### config.mk
export PLATFORM = asap7
export DESIGN_NAME = spi_fword_master
export DESIGN_NICKNAME = d
export VERILOG_FILES = /design/src/rtl/spi_master_pkg.sv /design/src/rtl/spi_sck_tick.sv /design/src/rtl/spi_fword_master.sv
export SDC_FILE = /design/constraint.sdc
export NUM_CORES = 1
export LEC_CHECK = 0
export ABC_AREA = 1
export ABC_CLOCK_PERIOD_IN_PS = 430
export BUFFER_PORTS_ARGS = -buffer_cell BUFx2_ASAP7_75t_R
export CORE_ASPECT_RATIO = 0.5
export CORE_MARGIN = 3
export CORE_UTILIZATION = 45
export CORNER = TC
export DETAILED_ROUTE_END_ITERATION = 8
export PLACE_DENSITY = 0.7
export REMOVE_ABC_BUFFERS = 1
export SLEW_MARGIN = 15
export SYNTH_ARGS = -nofsm -noshare
export SYNTH_HDL_FRONTEND = slang
export SYNTH_SLANG_ARGS = --single-unit
### constraint.sdc
# times in ps, capacitances in fF
create_clock -name clk -period 430 [get_ports clk]
set_input_delay 86 -clock clk [delete_from_list [all_inputs] [get_ports clk]]
set_output_delay 86 -clock clk [all_outputs]
set_load 10 [all_outputs]
### src/rtl/spi_master_pkg.sv
// Shared types and defaults for the full-word SPI master.
// State encoding and parameter defaults live here.
package spi_master_pkg;

  localparam int DEF_CLK_DIV  = 4;
  localparam int DEF_CS_SETUP = 2;
  localparam int DEF_CS_HOLD  = 2;
  localparam int DEF_NBYTES   = 4;
  localparam int MAX_BITS     = 32;

  typedef enum logic [2:0] {
    IDLE,
    SETUP,
    SCK_LO,
    SCK_HI,
    HOLD
  } state_e;

endpackage

### src/rtl/spi_sck_tick.sv
// Phase counter: reloaded on every state change,
// ticks in the last cycle of the loaded length.
module spi_sck_tick (
  input  logic       clk,
  input  logic       rst,
  input  logic       load_i,
  input  logic [7:0] len_i,
  output logic       tick_o
);

  logic [7:0] cnt_q, cnt_d;

  always_comb begin
    cnt_d = cnt_q;
    if (load_i)
      cnt_d = len_i - 8'd1;
    else if (cnt_q != 8'd0)
      cnt_d = cnt_q - 8'd1;
  end

  always_ff @(posedge clk or negedge rst) begin
    if (!rst) cnt_q <= 8'd0;
    else      cnt_q <= cnt_d;
  end

  assign tick_o = (cnt_q == 8'd0);

endmodule

### src/rtl/spi_fword_master.sv
// Mode-0 SPI master sending one 8..32-bit frame per start,
// with CS held low across the whole frame.
module spi_fword_master
  import spi_master_pkg::*;
#(
  parameter int CLK_DIV  = DEF_CLK_DIV,
  parameter int CS_SETUP = DEF_CS_SETUP,
  parameter int CS_HOLD  = DEF_CS_HOLD,
  parameter int NBYTES   = DEF_NBYTES
) (
  input  logic        clk,
  input  logic        rst,
  input  logic        start,
  input  logic [31:0] tx_word,
  output logic        busy,
  output logic        done,
  output logic [31:0] rx_word,
  output logic        cs,
  output logic        sck,
  output logic        mosi,
  input  logic        miso
);

  localparam logic [7:0] DIV_L   = 8'(CLK_DIV);
  localparam logic [7:0] SETUP_L = 8'(CS_SETUP);
  localparam logic [7:0] HOLD_L  = 8'(CS_HOLD);
  localparam logic [4:0] LAST_BIT = 5'(8 * NBYTES - 1);

  state_e      state_q, state_d;
  logic [4:0]  bit_q, bit_d;
  logic [31:0] tx_q, tx_d;
  logic [31:0] rx_q, rx_d;
  logic [31:0] rxw_q, rxw_d;
  logic        cs_q, sck_q, busy_q, done_q;
  logic        tick, load;
  logic [7:0]  len;
  logic        accept, rise, fall, fin;

  spi_sck_tick u_tick (
    .clk    (clk),
    .rst    (rst),
    .load_i (load),
    .len_i  (len),
    .tick_o (tick)
  );

  // A start seen in the done cycle is not taken.
  always_comb begin
    state_d = state_q;
    bit_d   = bit_q;
    unique case (state_q)
      IDLE: begin
        bit_d = 5'd0;
        if (start && !done_q) state_d = SETUP;
      end
      SETUP:  if (tick) state_d = SCK_LO;
      SCK_LO: if (tick) state_d = SCK_HI;
      SCK_HI: if (tick) begin
        if (bit_q == LAST_BIT) begin
          state_d = HOLD;
        end else begin
          state_d = SCK_LO;
          bit_d   = bit_q + 5'd1;
        end
      end
      HOLD:    if (tick) state_d = IDLE;
      default: state_d = IDLE;
    endcase
  end

  always_comb begin
    unique case (state_d)
      SETUP:   len = SETUP_L;
      HOLD:    len = HOLD_L;
      default: len = DIV_L;
    endcase
  end

  assign load   = (state_d != state_q);
  assign accept = (state_q == IDLE)   && (state_d == SETUP);
  assign rise   = (state_q == SCK_LO) && (state_d == SCK_HI);
  assign fall   = (state_q == SCK_HI) && (state_d == SCK_LO);
  assign fin    = (state_q == HOLD)   && (state_d == IDLE);

  // mosi is tx_q[31]; clearing tx_q at frame end idles it low.
  always_comb begin
    tx_d  = tx_q;
    rx_d  = rx_q;
    rxw_d = rxw_q;
    if (accept) begin
      tx_d = tx_word;
      rx_d = 32'd0;
    end
    if (rise) rx_d = {rx_q[30:0], miso};
    if (fall) tx_d = {tx_q[30:0], 1'b0};
    if (fin) begin
      rxw_d = rx_q;
      tx_d  = 32'd0;
    end
  end

  always_ff @(posedge clk or negedge rst) begin
    if (!rst) begin
      state_q <= IDLE;
      bit_q   <= 5'd0;
      tx_q    <= 32'd0;
      rx_q    <= 32'd0;
      rxw_q   <= 32'd0;
      cs_q    <= 1'b1;
      sck_q   <= 1'b0;
      busy_q  <= 1'b0;
      done_q  <= 1'b0;
    end else begin
      state_q <= state_d;
      bit_q   <= bit_d;
      tx_q    <= tx_d;
      rx_q    <= rx_d;
      rxw_q   <= rxw_d;
      cs_q    <= (state_d == IDLE);
      sck_q   <= (state_d == SCK_HI);
      busy_q  <= (state_d != IDLE) || fin;
      done_q  <= fin;
    end
  end

  assign cs      = cs_q;
  assign sck     = sck_q;
  assign mosi    = tx_q[31];
  assign busy    = busy_q;
  assign done    = done_q;
  assign rx_word = rxw_q;

endmodule

-- Word-level counts from Yosys, hierarchy flattened
Cells that the tools add are included.
- bits in registers: 116
- logic and storage cells: 61
- RAM bits: 0
- memories: 0
- latch bits: 0
- memory bits (read-only): 0
- output and inout port bits: 37
- reduce and logical (&&, ||, !) cells: 18
- $add $sub $neg: 3
- multipliers: 0
- mux-type cells: 18
- $lt $le $gt $ge: 0
- equal/unequal tests: 12
- shift operators: 0
- bitwise operators: 0
- divide/modulo/power cells: 0
- operators with widths (operator ; count):
    32-bit 2-to-1 mux ; 5
    3-bit 2-to-1 mux ; 7
    8-bit 2-to-1 mux ; 2
    3-bit case mux with 5 select lines ; 1
    3-bit by 2-bit == test with 1-bit output, second input constant ; 4
    5-bit 2-to-1 mux ; 2
    5-bit case mux with 2 select lines ; 1
    8-bit logical NOT ; 1
    8-bit nonzero test ; 1
    8-bit by 1-bit subtractor with 8-bit output, second input constant ; 1
    3-bit by 1-bit == test with 1-bit output, second input constant ; 2
    3-bit == test, second input constant ; 2
    3-bit logical NOT ; 2
    2-bit nonzero test ; 3
    3-bit nonzero test ; 2
    5-bit by 1-bit adder with 5-bit output, second input constant ; 1
    5-bit == test, second input constant ; 1
    1-bit logical AND ; 5
    2-bit inequality test, second input constant ; 2
    3-bit by 1-bit subtractor with 4-bit output, second input constant ; 1
    3-bit inequality test ; 1
    3-bit AND reduction ; 1
    2-bit OR reduction ; 1
    1-bit logical NOT ; 1
    1-bit logical OR ; 1

-- Logic depth before layout (Yosys ltp)
Gate-level depths: netlist of the first run.
- depth after elaboration: 9
- mapped depth: 11

-- Modules after synthesis
From an unflattened synthesis of the first run, not the netlist that was laid out.
- cell total of the unflattened synthesis: 626
- area, all modules: 97.730 um^2
- modules (own cells, without submodules) (module ; area each (um^2) ; cells each ; instances ; sequential area each (um^2)):
    spi_fword_master ; 87.815 ; 548 ; 1 ; 40.941
    spi_sck_tick ; 9.914 ; 78 ; 1 ; 3.033

-- Worst setup path after synthesis of the first run
No wires, ideal clock.
- path kind: flip-flop to flip-flop
- start: register state_q[2]
- end: register tx_q[31]
- buffers on the path: 1
- cell stages (with the launch flop): 11
- slack: 93.9 ps
- period minus slack after synthesis: 336.1 ps
- arrival time: 313.4 ps
- path through: DFFASRHQNx1 > INVx2 > NOR2x2 > AND2x2 > INVx2 > AOI21x1 > NOR2x2 > NAND3x2 > NOR2x2 > BUFx12f > NOR2x2
- cells in the longest elaborated chain, start to end: 6
- elaborated cells on any way between the ends: 20
- those cells by class: 6 x eq/ne; 8 x mux; 6 x reduce/logical
- ends and longest elaborated chain (element ; line ; text):
    from (decl) ; spi_fword_master.sv:29 ; state_e state_q, state_d;
    from (signal assigned) ; spi_fword_master.sv:114 ; state_q <= state_d;
    3-bit == test, or another cell as far along ; spi_fword_master.sv:51, spi_fword_master.sv:83 ;
    3-bit case mux with 5 select lines ; spi_fword_master.sv:51 ; unique case (state_q)
    3-bit by 2-bit == test with 1-bit output ; spi_fword_master.sv:82 ; assign fall = (state_q == SCK_HI) && (state_d == SCK_LO);
    1-bit logical AND ; spi_fword_master.sv:82 ;
    32-bit 2-to-1 mux ; spi_fword_master.sv:95 ; if (fall) tx_d = {tx_q[30:0], 1'b0};
    32-bit 2-to-1 mux ; spi_fword_master.sv:96 ; if (fin) begin
    to (signal assigned) ; spi_fword_master.sv:116 ; tx_q <= tx_d;
    to (decl) ; spi_fword_master.sv:31 ; logic [31:0] tx_q, tx_d;
Parallel ways exist; a longest one is shown, timed or not.
A chain may end at the register's enable or synchronous reset.

-- Final worst setup path of the first run
- start: register u_tick.cnt_q[0]
- end: register tx_q[9]
- cells in the longest elaborated chain, start to end: 7
- elaborated cells on any way between the ends: 15
- those cells by class: 2 x eq/ne; 7 x mux; 6 x reduce/logical
- ends and longest elaborated chain (element ; line ; text):
    from (decl) ; spi_sck_tick.sv:11 ; logic [7:0] cnt_q, cnt_d;
    from (signal assigned) ; spi_sck_tick.sv:23 ; else cnt_q <= cnt_d;
    8-bit logical NOT (*) ; spi_sck_tick.sv:26 ; assign tick_o = (cnt_q == 8'd0);
    3-bit 2-to-1 mux, on equally long branches ; n/a ;
    3-bit case mux with 5 select lines (*) ; spi_fword_master.sv:51 ;
    3-bit by 2-bit == test with 1-bit output ; spi_fword_master.sv:82 ;
    1-bit logical AND ; spi_fword_master.sv:82 ;
    32-bit 2-to-1 mux ; spi_fword_master.sv:95 ;
    32-bit 2-to-1 mux ; spi_fword_master.sv:96 ;
Mark *: on every way between the ends. The rest lies on a longest branch, timed or not.

==> impl_results.md, run 1 <==
- Rel. slew slack: 46.0%
- Pwr per Cell Area: 17300 nW/um^2
- CP Max Fanout: 29
- Max-cap violations: 0
- Ant diodes: 0
- Worst-path cell chain: NAND2x1 -> NOR2x2 -> NAND2x2 -> BUFx3 -> NOR2x1 -> NOR2x1 -> BUFx3 -> AO22x1 -> NOR2x2
- Die W: around 26 um
- Wl on M2: between 600 and 700 um
- Max Freq: 2490 MHz
- Clock tree buffer depth: 2
- Cell internal pwr: 0.961 mW
- Flop pwr share: 25.6%
- Crit path buf inv count: 2
- Worst Tran Pin Value: 173 ps
- Final setup violation count: 0
- Starting Density: approximately 47%
- Yosys top cell by area: DFFASRHQNx1
- Area of the multi-input gates: 40.2 sq um
- Area grow syn2layout: 17.5%
- Die Y: 16.1 um
- Vias in the first global route: 5527
- RSZ-0062 raised after global routing: false
- Post-Place Setup Slack: 38.6 ps
- Clock transition at path regs: 15 ps
- CP Class: flip-flop to flip-flop
- CP Launch Type: flip-flop
- Yosys top cell area share: a little under half
- Cell with the most instances after synthesis: DFFASRHQNx1
- Cell variety after synth: 29
- Hold Vio Cnt, Final: 0
- Clock Latency Late Sink: 85 ps
- CP required: around 500 ps
- Post-Route WL: 1.77 mm
- Reg-to-reg startpoint: u_tick.cnt_q[0]
- Clock power frac: 19.9%
- Hpwl dp: ~1.2 mm
- Worst path slowest cell: DFFASRHQNx1
- Gr usage total: 5.23%
- Post-layout minimum cycle time: 401 ps
- Setup ws final: 29.0 ps
- Post-Syn Area: 91.8 sq um
- Top Family by Delay on Critical Path: simple AND/OR/NAND/NOR gates
- Tightest Hold Check Type: primary input to async pin
- Drc violations: 0
- Cell count after synthesis: 585
- Nets: a little over 800
- FFs w/ async S/R, synth: 100%
- I/O pin count: 73
- CP endpoint kind: flip-flop
- Post-CTS Resized: 0
- FF+latch count, synth: 116
- Share of layout cells above drive strength 1: between 20 and 25%
- Synth Area per Inst: 0.157 sq um
- CTS buffer count: 17
- Hold_buf cts: 0
- Synth cell count leaders: DFFASRHQNx1, INVx1, AO22x1
- Pin count of the biggest net entering global routing: 54
- Fin crit share: 93.3%
- Critical R2R Capture: tx_q[9]
- Comb pwr share: 54.6%
- Final core utilization: 55.1%
- Die area: 422 sq um
- Synthesis Warnings: 1
- Fillers: 986
- FF/Latch Area: 44.0 sq um
- Fin Hold WS: 11.2 ps
- Seq/Total Area, Yosys: roughly 48%
- Critical Path AT: 476 ps
- Vias per cell: 6.92
- Total grt overflow: 0
- Top FF cell, synth: DFFASRHQNx1
- Synth area leaders: DFFASRHQNx1, AO22x1, NOR3x1
- Rows: 36
- Post-CTS Setup Bufs: 0
- Core Area: slightly below 200 sq um
- M3 wire len: 837 um
- Final ANT Viol Nets: 0
- Clk_skew: roughly 6 ps
- Root Driver: BUFx4
- M4 Wirelength: 131 um
- Initial DRC count: 101
- CP max stage delay: 70 ps
- Final Max Slew Viols: 0
- TritonCTS clock tree: done
- First-pass GRT wire length: between 2 and 3 mm
- Switching pwr: 0.907 mW
- First-pass iteration count of the detailed router: 2
- Avg WL per Cell: around 2.1 um
- Net Sw Frac: 48.5%
- Sink Count: 116
- Setup TNS: 0 ps
- Vias: between 5000 and 6000
- Worst r2r path cells: 9
- Static Leakage: 68.8 nW
- GP Congestion: 0.515
- IO buf count: just over 70
- Status: completed
- R2r setup slk: ~29 ps
- H-tree levels: 4
- Max VDD drop: around 0.0064 V
layer usage:
metal	track usage, %	part of all wire (%)	vias up
M4	1.95	7.4	86
M6	0	0	0
M2	11.2	38	3382
M1	-	-	2182
M3	9.58	47	258
M7	0	0	-
M5	2.99	7.5	4
cells in the final DEF (no fill, tap or decap):
cell type    instances
DFFASRHQNx1        116
TIEHIx1            116
INVx1               83
BUFx2               72
AO22x1              59
NOR2x1              48
AOI21x1             41
OAI21x1             36
NOR2x2              34
NOR3x1              32
OR3x1               30
NAND2x1             20
BUFx10              18
AND3x1              11
BUFx3               10
BUFx6f               8
AO21x1               6
OA21x2               6
BUFx8                6
INVx2                5
AND2x2               5
NAND3x1              4
INVx4                3
NAND2x2              2
XNOR2x2              2
AOI22x1              2
AND2x4               1
NAND3x2              1
OAI22x1              1
XOR2x2               1
BUFx4                1
INVx3                1
INVx5                1
power groups by stage:
stage               registers (mW)  clock network, mW  logic [mW]
finish                       0.477              0.371        1.02
global route                 0.483              0.387        1.07
CTS                          0.477              0.374        1.03
detailed placement           0.481                  0        1.03
global placement             0.481                  0        1.02
floorplan                    0.473                  0       0.844
cells by family (layout without fill, tap and decap cells):
group	Yosys count	in the layout	share of synthesized area, %
compound gates	151	151	19.9
xor+xnor	3	3	0.524
buf+inv	126	208	8.21
flops	116	116	47.9
other cells	1	116	0.0477
simple gates	188	188	23.4
flip-flops by register name (all words and copies together), names as in the netlist:
signal,cells
tx_q,32
cs,1
busy,1
rx_word,32
done,1
rx_q,32
state_q,3
u_tick.cnt_q,8
bit_q,5
sck,1
worst max-delay path by stage:
stage                    start           to  slack (ps)  cells after the start
2_1_floorplan       state_q[0]      tx_q[1]        -152                      7
3_3_place_gp             start  rx_word[11]          47                      8
3_5_place_dp   u_tick.cnt_q[6]     tx_q[23]          39                      9
4_1_cts        u_tick.cnt_q[0]      tx_q[5]          34                      9
5_1_grt        u_tick.cnt_q[6]     tx_q[25]          11                      9
6_report       u_tick.cnt_q[0]      tx_q[9]          29                      9
per-stage QoR:
stage	std cells	power, mW	instance area, sq um
2_1_floorplan	662	1.32	93.2
3_3_place_gp	823	1.50	102
3_5_place_dp	823	1.51	102
4_1_cts	854	1.88	108
5_1_grt	854	1.94	108
6_report	854	1.87	108
area by class of cell:
cell class | instances | share of cell area [%]
tie | 116 | 4.71
clock buffer | 26 | 4.54
clock inverter | 5 | 0.406
tap | 72 | 1.95
sequential | 116 | 40.8
inverter | 88 | 3.64
multi-input combinational | 342 | 37.3
timing repair buffer | 89 | 6.69
Note: power is estimated with default switching activity, not from simulation.
==> run 2: changes to the inputs <==
- CORE_UTILIZATION: 45 -> 50
- PLACE_DENSITY: 0.7 -> 0.76
==> run 2 against run 1 <==
First-iteration DRC count shrank 21%. Sequential share of layout area grew 0.077 points. Sequential cell count stayed put. Hold slack improved by 6.8 ps. Critical endpoint is now rx_word[27].
==> impl_results.md, run 2 (synthesis gave the netlist of run 1 again) <==
- Static Leakage: 67.8 nW (-1.4%)
- Max VDD drop: 0.00871 V (+37%)
- Pin count of the biggest net entering global routing: 49 (-9.3%)
- CP required: 491 ps (-14 ps)
- Gr usage total: 5.30% (+0.078 points)
- Post-CTS Setup Bufs: 0 (unchanged)
- Fin Hold WS: 18.0 ps (+6.83 ps)
- Post-Route WL: 1.70 mm (-4.4%)
- Area of the multi-input gates: 40.2 sq um (unchanged)
- Root Driver: BUFx4
- Share of layout cells above drive strength 1: 22.7% (+0.099 points)
- Setup ws final: 37.8 ps (+8.80 ps)
- Rel. slew slack: 48.0% (+2.0 points)
- Final instance area: 108 sq um (-0.19%)
- CP max stage delay: 73 ps (+2 ps)
- TritonCTS clock tree: done
- Post-CTS Resized: 0 (unchanged)
- CP Class: flip-flop to flip-flop
- GP Congestion: 0.532 (+3.3%)
- Worst Tran Pin Value: 166 ps (-6.38 ps)
- Setup TNS: 0 ps (unchanged)
- Post-layout minimum cycle time: 392 ps (-8.80 ps)
- First-pass GRT wire length: 2.74 mm (-3.7%)
- Vias per cell: 6.91 (-0.14%)
- Crit path buf inv count: 1 (-1)
- Starting Density: 52.3% (+5.4 points)
- Hpwl dp: 1.21 mm (-2.7%)
- RSZ-0062 raised after global routing: false
- CP Launch Type: flip-flop
- Clock tree buffer depth: 2 (unchanged)
- H-tree levels: 4 (unchanged)
- Avg WL per Cell: 1.99 um (-4.1%)
- M3 wire len: 805 um (-3.8%)
- Final core utilization: 61.3% (+6.3 points)
- Most frequent cells in the layout: DFFASRHQNx1, TIEHIx1, INVx1, BUFx2, AO22x1
- Max Freq: 2550 MHz (+2.2%)
- Dpl cells: 819 (-0.49%)
- Die W: 25.2 um (-4.0%)
- Area grow syn2layout: 17.3%
- CP endpoint kind: flip-flop
- Worst-path cell chain: NAND2x1 -> NOR2x1 -> NAND2x2 -> OAI21x1 -> NAND2x1 -> NAND2x1 -> NOR2x2 -> BUFx6f -> AOI21x1 -> NOR2x1
- Tightest Hold Check Type: primary input to async pin
- Fin crit share: 91.2% (-2.0 points)
- First-pass iteration count of the detailed router: 3 (+1)
- Clock Latency Late Sink: 83 ps (-2 ps)
- Clock transition at path regs: 16 ps (+2 ps)
- Top Family by Delay on Critical Path: simple AND/OR/NAND/NOR gates
- Rows: 34 (-5.6%)
- Clk_skew: 5.84 ps (-0.150 ps)
- Total power: 1.83 mW (-1.8%)
- Fillers: 847 (-14%)
- Die Y: 15.6 um (-3.2%)
- Max-cap violations: 0 (unchanged)
- I/O pin count: 73 (unchanged)
- Placed inst area: 102 sq um (-0.11%)
- Final ANT Viol Nets: 0 (unchanged)
- Vias: 5883 (-0.49%)
- Total grt overflow: 0 (unchanged)
- Final Max Slew Viols: 0 (unchanged)
- IO buf count: 72 (unchanged)
- Sink Count: 116 (unchanged)
- Ant diodes: 0 (unchanged)
- Die area: 392 sq um (-7.1%)
- Crit path from: u_tick.cnt_q[6]
- Critical Path AT: 453 ps (-23 ps)
- Initial DRC count: 80 (-21%)
- Non-Filler Instances: 851 (-0.35%)
- Nets: 806 (unchanged)
- Pwr per Cell Area: 17000 nW/um^2 (-1.6%)
- Vias in the first global route: 5417 (-2.0%)
- Worst path slowest cell: DFFASRHQNx1
- Hold_buf cts: 0 (unchanged)
- FF/Latch Area: 44.0 sq um (unchanged)
- Wl on M2: 645 um (-3.9%)
- Reg-to-reg startpoint: u_tick.cnt_q[6]
- Post-Place Setup Slack: 46.0 ps (+7.35 ps)
- Hold Vio Cnt, Final: 0 (unchanged)
- Crit path top cell by count: NAND2x1
- CP Max Fanout: 14 (-52%)
- M4 Wirelength: 157 um (+20%)
- CTS buffer count: 17 (unchanged)
- Status: completed
- Final setup violation count: 0 (unchanged)
- Core Area: 175 sq um (-10%)
- Drc violations: 0 (unchanged)
==> run 2: cell types whose count changed in the layout (fill, tap and decap cells not counted) <==
| cell | previous run | this run |
|---|---|---|
| BUFx10 | 18 | 17 |
| BUFx3 | 10 | 11 |
| BUFx6f | 8 | 6 |
| BUFx8 | 6 | 1 |
| CKINVDCx5p33 | 0 | 2 |
| INVx3 | 1 | 4 |
| INVx4 | 3 | 2 |
| INVx5 | 1 | 4 |
| INVx6 | 0 | 1 |
==> run 2: final timing paths <==
kind / slack, ps / end / cells after the start
hold reg to reg: 58 / bit_q[4] / 1
min in group clk: 24 / rx_q[0] / 2
max in group asynchronous: 286 / cs / 2
setup / recovery: 38 / rx_word[27] / 10
hold / removal: 18 / tx_q[18] / 1
setup reg to reg: 38 / rx_word[27] / 10
==> run 2: worst reg2reg max path: stages, from the launching register on <==
cell and delay (ps):
DFFASRHQNx1 73, NAND2x1 29, NOR2x1 32, NAND2x2 43
OAI21x1 21, NAND2x1 33, NAND2x1 23, NOR2x2 42
BUFx6f 42, AOI21x1 20, NOR2x1 14
==> run 2: area by class of cell <==
cell class / instances / share of cell area [%]
timing repair buffer: 89 / 6.71
sequential: 116 / 40.9
inverter: 88 / 3.64
tap: 68 / 1.84
multi-input combinational: 342 / 37.4
clock inverter: 13 / 1.52
tie: 116 / 4.71
clock buffer: 19 / 3.36
==> run 2: where the power goes <==
group	switching (mW)	total [mW]	internal, mW
Clock	0.152	0.340	0.188
Sequential	0.0516	0.475	0.423
Combinational	0.716	1.02	0.303
==> run 2: metal layers <==
metal  up-vias  track usage (%)  part of all wire (%)
M2        3289             12.0                    38
M1        2183                -                     -
M5           2             2.17                   5.2
M3         335             10.0                    47
M6           0                0                     0
M7           -                0                     0
M4          74             1.64                   9.3
